==> src/rtl/instruction_queue.sv <==
// ---------------------------------------------------------------------------
// instruction_queue
//
// Purpose:
//   Small FIFO between fetch and decode. Each fetched (PC, instruction) pair
//   is captured so fetch can keep running while decode stalls. The oldest
//   entry is presented to decode with a valid/ready handshake
//   (first-word fall-through). A branch redirect (flush) discards every
//   buffered entry in a single cycle.
//
// Parameters:
//   DEPTH  number of entries (power of two, >= 2)
//   WIDTH  instruction word width in bits
//
// Ports:
//   clk        system clock, all state updates on the rising edge
//   reset      synchronous active-high reset (priority over flush)
//   flush      branch redirect, empties the queue at the next edge
//   in_valid   fetch is presenting an entry
//   in_pc      PC of the fetched instruction
//   in_instr   fetched instruction word
//   in_ready   queue can accept an entry this cycle
//   out_valid  head entry is valid
//   out_pc     PC of the head entry (0 when empty)
//   out_instr  instruction word of the head entry (0 when empty)
//   out_ready  decode consumes the head entry this cycle
//   count      current occupancy, 0..DEPTH
// ---------------------------------------------------------------------------
module instruction_queue #(
    parameter int DEPTH = 4,
    parameter int WIDTH = 32
) (
    input  logic                       clk,
    input  logic                       reset,
    input  logic                       flush,
    input  logic                       in_valid,
    input  logic [31:0]                in_pc,
    input  logic [WIDTH-1:0]           in_instr,
    output logic                       in_ready,
    output logic                       out_valid,
    output logic [31:0]                out_pc,
    output logic [WIDTH-1:0]           out_instr,
    input  logic                       out_ready,
    output logic [$clog2(DEPTH+1)-1:0] count
);

    localparam int PW = $clog2(DEPTH);
    localparam int CW = $clog2(DEPTH + 1);
    localparam logic [CW-1:0] FULL_COUNT = CW'(DEPTH);

    logic [31:0]      r_pcMem    [DEPTH];
    logic [WIDTH-1:0] r_instrMem [DEPTH];
    logic [PW-1:0]    r_rdPtr;
    logic [PW-1:0]    r_wrPtr;
    logic [CW-1:0]    r_count;

    logic w_empty;
    logic w_full;
    logic w_push;
    logic w_pop;

    // Handshake flags depend only on registered occupancy, so in_ready never
    // looks at out_ready: a full queue refuses a push even when a pop frees a
    // slot at the same edge.
    always_comb begin
        w_empty = (r_count == '0);
        w_full  = (r_count == FULL_COUNT);
        w_push  = in_valid && !w_full;
        w_pop   = out_ready && !w_empty;
    end

    // Head entry falls through combinationally; outputs are forced to zero
    // while empty so stale storage is never visible.
    always_comb begin
        in_ready  = !w_full;
        out_valid = !w_empty;
        count     = r_count;
        out_pc    = '0;
        out_instr = '0;
        if (!w_empty) begin
            out_pc    = r_pcMem[r_rdPtr];
            out_instr = r_instrMem[r_rdPtr];
        end
    end

    // Storage is deliberately not reset. A push in a reset or flush cycle is
    // dropped, so the array is only written for accepted entries.
    always_ff @(posedge clk) begin
        if (w_push && !reset && !flush) begin
            r_pcMem[r_wrPtr]    <= in_pc;
            r_instrMem[r_wrPtr] <= in_instr;
        end
    end

    // Pointers and occupancy. Reset and flush both return the queue to empty
    // and cancel any handshake in that cycle. Pointers wrap naturally because
    // DEPTH is a power of two.
    always_ff @(posedge clk) begin
        if (reset) begin
            r_rdPtr <= '0;
            r_wrPtr <= '0;
            r_count <= '0;
        end else if (flush) begin
            r_rdPtr <= '0;
            r_wrPtr <= '0;
            r_count <= '0;
        end else begin
            if (w_push) begin
                r_wrPtr <= r_wrPtr + PW'(1);
            end
            if (w_pop) begin
                r_rdPtr <= r_rdPtr + PW'(1);
            end
            case ({w_push, w_pop})
                2'b10:   r_count <= r_count + CW'(1);
                2'b01:   r_count <= r_count - CW'(1);
                default: r_count <= r_count;
            endcase
        end
    end

endmodule

==> config.mk <==
export PLATFORM = asap7
export DESIGN_NAME = instruction_queue
export DESIGN_NICKNAME = d
export VERILOG_FILES = /design/src/rtl/instruction_queue.sv
export SDC_FILE = /design/constraint.sdc
export NUM_CORES = 1
export LEC_CHECK = 0
export ABC_CLOCK_PERIOD_IN_PS = 220
export BUFFER_PORTS_ARGS = -buffer_cell BUFx2_ASAP7_75t_R
export CORE_MARGIN = 1
export CORE_UTILIZATION = 40
export CORNER = BC
export CTS_CLUSTER_SIZE = 25
export DETAILED_ROUTE_END_ITERATION = 7
export MAX_ROUTING_LAYER = M5
export SLEW_MARGIN = 10
export SYNTH_ARGS = -nofsm -noshare
export SYNTH_HDL_FRONTEND = slang
export SYNTH_SLANG_ARGS = --single-unit
==> constraint.sdc <==
# times in ps, capacitances in fF
create_clock -name clk -period 220 [get_ports clk]
set_input_delay 22 -clock clk [delete_from_list [all_inputs] [get_ports clk]]
set_output_delay 22 -clock clk [all_outputs]
set_load 0.5 [all_outputs]
# ---- Word level (Yosys, flattened, before mapping)
# Memory sizes are Yosys's and may differ from the RTL's. A register that Yosys moved wholly into a read port is not among the register bits.
# Index checks and enable logic that the tools add are counted.
dict set report op_classes {
  addsub 4
  n_eq_ne 3
  muxes 9
  reduce_logical 11
}
# op n
set op_table {}
lappend op_table {{$mux W32} 2}
lappend op_table {{$mux W2} 4}
lappend op_table {{$pmux W3 S2} 1}
lappend op_table {{$add A2 B1 Y2 const B} 2}
lappend op_table {{$logic_and A1 B1 Y1} 4}
lappend op_table {{$logic_not A1 Y1} 4}
lappend op_table {{$add A3 B1 Y3 const B} 1}
lappend op_table {{$eq A3 B3 Y1 const B} 1}
lappend op_table {{$logic_not A3 Y1} 1}
lappend op_table {{$sub A3 B1 Y3 const B} 1}
lappend op_table {{$eq A2 B1 Y1 const B} 1}
lappend op_table {{$eq A2 B2 Y1 const B} 1}
lappend op_table {{$mux W1} 2}
lappend op_table {{$reduce_bool A2 Y1} 1}
lappend op_table {{$reduce_or A2 Y1} 1}
dict set report word_totals {
  reg_bits 7
  mem_bits_rw 256
  inputBits 69
  output_inout_bits 69
  word_cells 32
  memories 2
}
# memory depth word_bits rd rd_ports_with_merged_regs write_ports line_no
set mem_list {}
lappend mem_list {r_instrMem 4 32 1 1 1 52} ;# logic [WIDTH-1:0] r_instrMem [DEPTH];
lappend mem_list {r_pcMem 4 32 1 1 1 51} ;# logic [31:0] r_pcMem [DEPTH];

# ---- Logic depth before layout (Yosys ltp)
dict set report logic_depth {
  ltp_word 7
  ltp_mapped 7
  ltp_nobuf 4
}

# ---- Least setup slack after synthesis
# OpenSTA, ideal clock, no wires.
dict set report synth_path {
  kind {register to register}
  from {reg r_wrPtr[1]}
  to {mem r_instrMem[3][0]}
  setup_ps 15.0
  arrival_time_ps 158.3
  path_slack_ps 46.6
  path_stages_with_launch 7
  synth_period_minus_slack_ps 173.4
  cell_sequence {DFFHQNx1 OR3x1 INVx1 AND4x1 BUFx3 BUFx3 OA21x2}
}
# element line_no
set synth_rtl {}
lappend synth_rtl {{start: declaration} 54} ;# logic [PW-1:0] r_wrPtr;
lappend synth_rtl {{start signal: assignment} 109} ;# r_wrPtr <= r_wrPtr + PW'(1);
lappend synth_rtl {{end: declaration} 52}
# No word-level cell before the write port.

==> reports/metrics.json <==
{
  "outcome": {"value": "complete, but fails checks"},
  "failing_checks": {"value": "setup timing"},
  "final-max-slew-violation-count": {"value": 0},
  "synthesized_instance_count": {"value": 1554},
  "syn_area_cell": {"value": 0.1217, "unit": "um2"},
  "post-route-util": {"value": 47.36, "unit": "%"},
  "clk_latency": {"value": 64, "unit": "ps"},
  "drt_first_iter_violations": {"value": 271},
  "max-cap-violations": {"value": 0},
  "first_global_vias": {"value": 13150},
  "r2r-end": {"value": "r_instrMem[3][1]$_DFFE_PP_"},
  "slowest_delay": {"value": 52, "unit": "ps"},
  "total_power": {"value": 4921, "unit": "uW"},
  "synth_area_leaders": {"value": "DFFHQNx1 (41%), OA21x2 (17%), OA211x2 (8.0%)"},
  "floorplan.die.width": {"value": 23.74, "unit": "um"},
  "grt_max_degree": {"value": 91},
  "route.vias.total": {"value": 14500},
  "total_leakage_power": {"value": 0.1566, "unit": "uW"},
  "timing.reg2reg.worst_path_depth": {"value": 3},
  "max_slew_margin": {"value": 20.08, "unit": "%"},
  "grt_usage": {"value": 12.37, "unit": "%"},
  "max_clock_freq": {"value": 3863, "unit": "MHz"},
  "crit_share_post_route": {"value": 117.7, "unit": "%"},
  "postRouteWirelength": {"value": 4659, "unit": "um"},
  "place.port_buffers": {"value": 137},
  "netlist.top_cell.by_area": {"value": "DFFHQNx1"},
  "post_layout_worst_setup_margin": {"value": -38.84, "unit": "ps"},
  "initial_core_util": {"value": 40.33, "unit": "%"},
  "detail_route.first_pass.iterations": {"value": 4},
  "yosys-top-cells-count": {"value": "OA21x2 (322), DFFHQNx1 (265), INVx1 (262)"},
  "hold_path_startpoint": {"value": "in_instr[21]"},
  "cts_num_sinks": {"value": 265},
  "cts_tree": {"value": "done"},
  "r2r-start": {"value": "r_wrPtr[0]$_SDFFE_PP0P_"},
  "cp_data_arrival_time": {"value": 237, "unit": "ps"},
  "setup_violations": {"value": 88},
  "cts-buffers-inserted": {"value": 16},
  "globalplace.congestion": {"value": 0.5731},
  "final_hold_viol_count": {"value": 0},
  "yosysWarnings": {"value": 1},
  "flops_latches_synth": {"value": 265},
  "detail-route-antenna-nets": {"value": 0},
  "area_growth": {"value": 17.43, "unit": "%"},
  "rsz0062_at_grt": {"value": "yes"},
  "nFillCells": {"value": 2452},
  "critPathSlowestCell": {"value": "DFFHQNx3"},
  "hold_path_class": {"value": "in -> reg"},
  "cp.buffers_inverters": {"value": 3},
  "placed_cells_incl_taps": {"value": 1756},
  "drive_gt1_share": {"value": 48.30, "unit": "%"},
  "path_max_fanout": {"value": 21},
  "detailed_place_hpwl": {"value": 2565, "unit": "um"},
  "final_nets": {"value": 1853},
  "netlist_area": {"value": 189.1, "unit": "um2"},
  "wl_per_cell": {"value": 2.386, "unit": "um"},
  "clk_pin_slew": {"value": 17, "unit": "ps"},
  "mappedNetlistNets": {"value": 1623},
  "vias_per_cell": {"value": 7.424},
  "asyncSetResetFlopFracSynth": {"value": 0, "unit": "%"},
  "clock_skew": {"value": 5.399, "unit": "ps"},
  "cp-start-kind": {"value": "flip-flop"},
  "first_pass_grt_wire_length": {"value": 6964, "unit": "um"},
  "design.core.area": {"value": 468.9, "unit": "um2"},
  "clock-root-buffer": {"value": "BUFx8"},
  "fin_cells": {"value": 1953},
  "timing.hold.worst_endpoint": {"value": "r_instrMem[1][21]$_DFFE_PP_"},
  "die_area": {"value": 563.7, "unit": "um2"},
  "fin_tns_setup": {"value": -2309, "unit": "ps"},
  "num_antenna_cells": {"value": 0},
  "yosysMostFrequentCell": {"value": "OA21x2"},
  "drc": {"value": 0},
  "vdd_drop_max": {"value": 7.746, "unit": "mV"},
  "setup.worst_path.end_class": {"value": "output port"},
  "die_height": {"value": 23.74, "unit": "um"},
  "cp.required": {"value": 198, "unit": "ps"},
  "synth_flop_cell": {"value": "DFFHQNx1"},
  "power_density": {"value": 22160, "unit": "nW/um2"},
  "final_critical_path_time_including_i_o_delays_and_setup": {"value": 258.8, "unit": "ps"},
  "global_route.overflow_total": {"value": 0},
  "crit_family": {"value": "buffers and inverters"},
  "sequential_share_of_the_synthesized_area": {"value": 40.86, "unit": "%"},
  "synth_top_area_share": {"value": 40.86, "unit": "%"},
  "num_io_pins": {"value": 138},
  "ctsHtreeMaxLevel": {"value": 1},
  "clk_path_buf_depth": {"value": 3},
  "worstPathCellList": {"value": "BUFx12f, BUFx6f, NAND2x1, OA211x2, OA21x2, BUFx2"},
  "synth_cell_type_count": {"value": 30},
  "row_count": {"value": 80},
  "regToRegSetupSlack": {"value": -15, "unit": "ps"},
  "whs_path_depth": {"value": 4},
  "worst_slew_pin_slew": {"value": 255.8, "unit": "ps"},
  "worstSetupPathType": {"value": "reg -> out"}
}
[placed cells by master, fill, tap and decap left out, drive strengths merged]
cell type	count
INV	266
CKINVDC	1
XNOR2	1
OR3	134
AND4	1
AOI211	1
AND5	1
OAI21	1
NAND3	1
AO21	3
AND3	4
NOR2	4
OR4	129
DFFHQN	265
AOI22	1
OA211	130
AOI21	1
OA21	322
OR2	1
AO31	2
NAND2	133
AND2	3
BUF	388
[power breakdown]
group | switching, uW | leakage [uW] | internal [uW]
Sequential | 173 | 0.0418 | 2290
Combinational | 408 | 0.109 | 645
Clock | 667 | 0.00589 | 741
[area by class of cell]
cell class              instances  area [um2]  area share [%]
inverters                     265       11.72           5.279
well taps                     160       4.666           2.101
multi-input cells             873       87.99           39.62
clock buffers                  25       5.934           2.672
flip-flops and latches        265       77.36           34.84
repair buffers                363       33.97           15.30
clock inverters                 2      0.4228          0.1904
[worst min-delay path, delay by kind of cell]
kind | cells | cell delay [ps]
compound gates | 1 | 12
simple gates | 1 | 11
buf+inv | 2 | 23
[state kept, by name, summed over array words and instances, names as in the netlist, named ones only]
register / count
r_wrPtr: 2
r_rdPtr: 2
count: 3
r_instrMem: 128
r_pcMem: 128
[how the worst max path moves through the flow]
stage / endpoint / start / depth (start not counted)
after floorplan: r_instrMem[3][0]$_DFFE_PP_ / r_wrPtr[1]$_SDFFE_PP0P_ / 6
after global placement: out_pc[12] / count[0]$_SDFFE_PP0P_ / 5
after detailed placement: r_pcMem[3][5]$_DFFE_PP_ / count[1]$_SDFFE_PP0P_ / 5
after CTS: out_instr[20] / flip-flop / 6
after global routing: out_instr[5] / flip-flop / 6
final: out_pc[29] / flip-flop / 6
[layer usage]
| layer | track usage [%] | up-vias | wire length (um) |
|---|---|---|---|
| M1 | - | 5709 | - |
| M2 | 23.84 | 7941 | 1987 |
| M3 | 19.03 | 750 | 2177 |
| M4 | 1.760 | 99 | 396 |
| M5 | 1.554 | 0 | 97 |
| M6 | - | 0 | 0 |
| M7 | - | - | 0 |
[cell families (layout without fill, tap and decap cells)]
logic type / Yosys count / after routing / synth area share (%)
XOR/XNOR: 1 / 1 / 0.08481
AND/OR/NAND/NOR: 411 / 411 / 20.20
flip-flops: 265 / 265 / 40.86
buffers and inverters: 416 / 655 / 12.78
AO/OA/AOI/OAI: 461 / 461 / 26.08
[timing repair]
action	in CTS	in global routing
hold buffers	142	5
hold endpoints to repair	264	6
pin swaps	3	8
setup buffers	6	6
setup endpoints to repair	65	88
gates cloned	8	5
gates resized for setup	79	13
[per-stage QoR]
step                      area (um2)  hold slack, ps  setup slack [ps]
final                          222.1           2.529            -38.84
after global routing           222.1          0.1043            -45.10
after CTS                      219.8         0.03091            -34.25
after detailed placement       199.1           34.68             20.47
after global placement         199.1           35.14             22.45
after floorplan                189.1           17.26             46.62
Power figures use the tool's default switching activity.
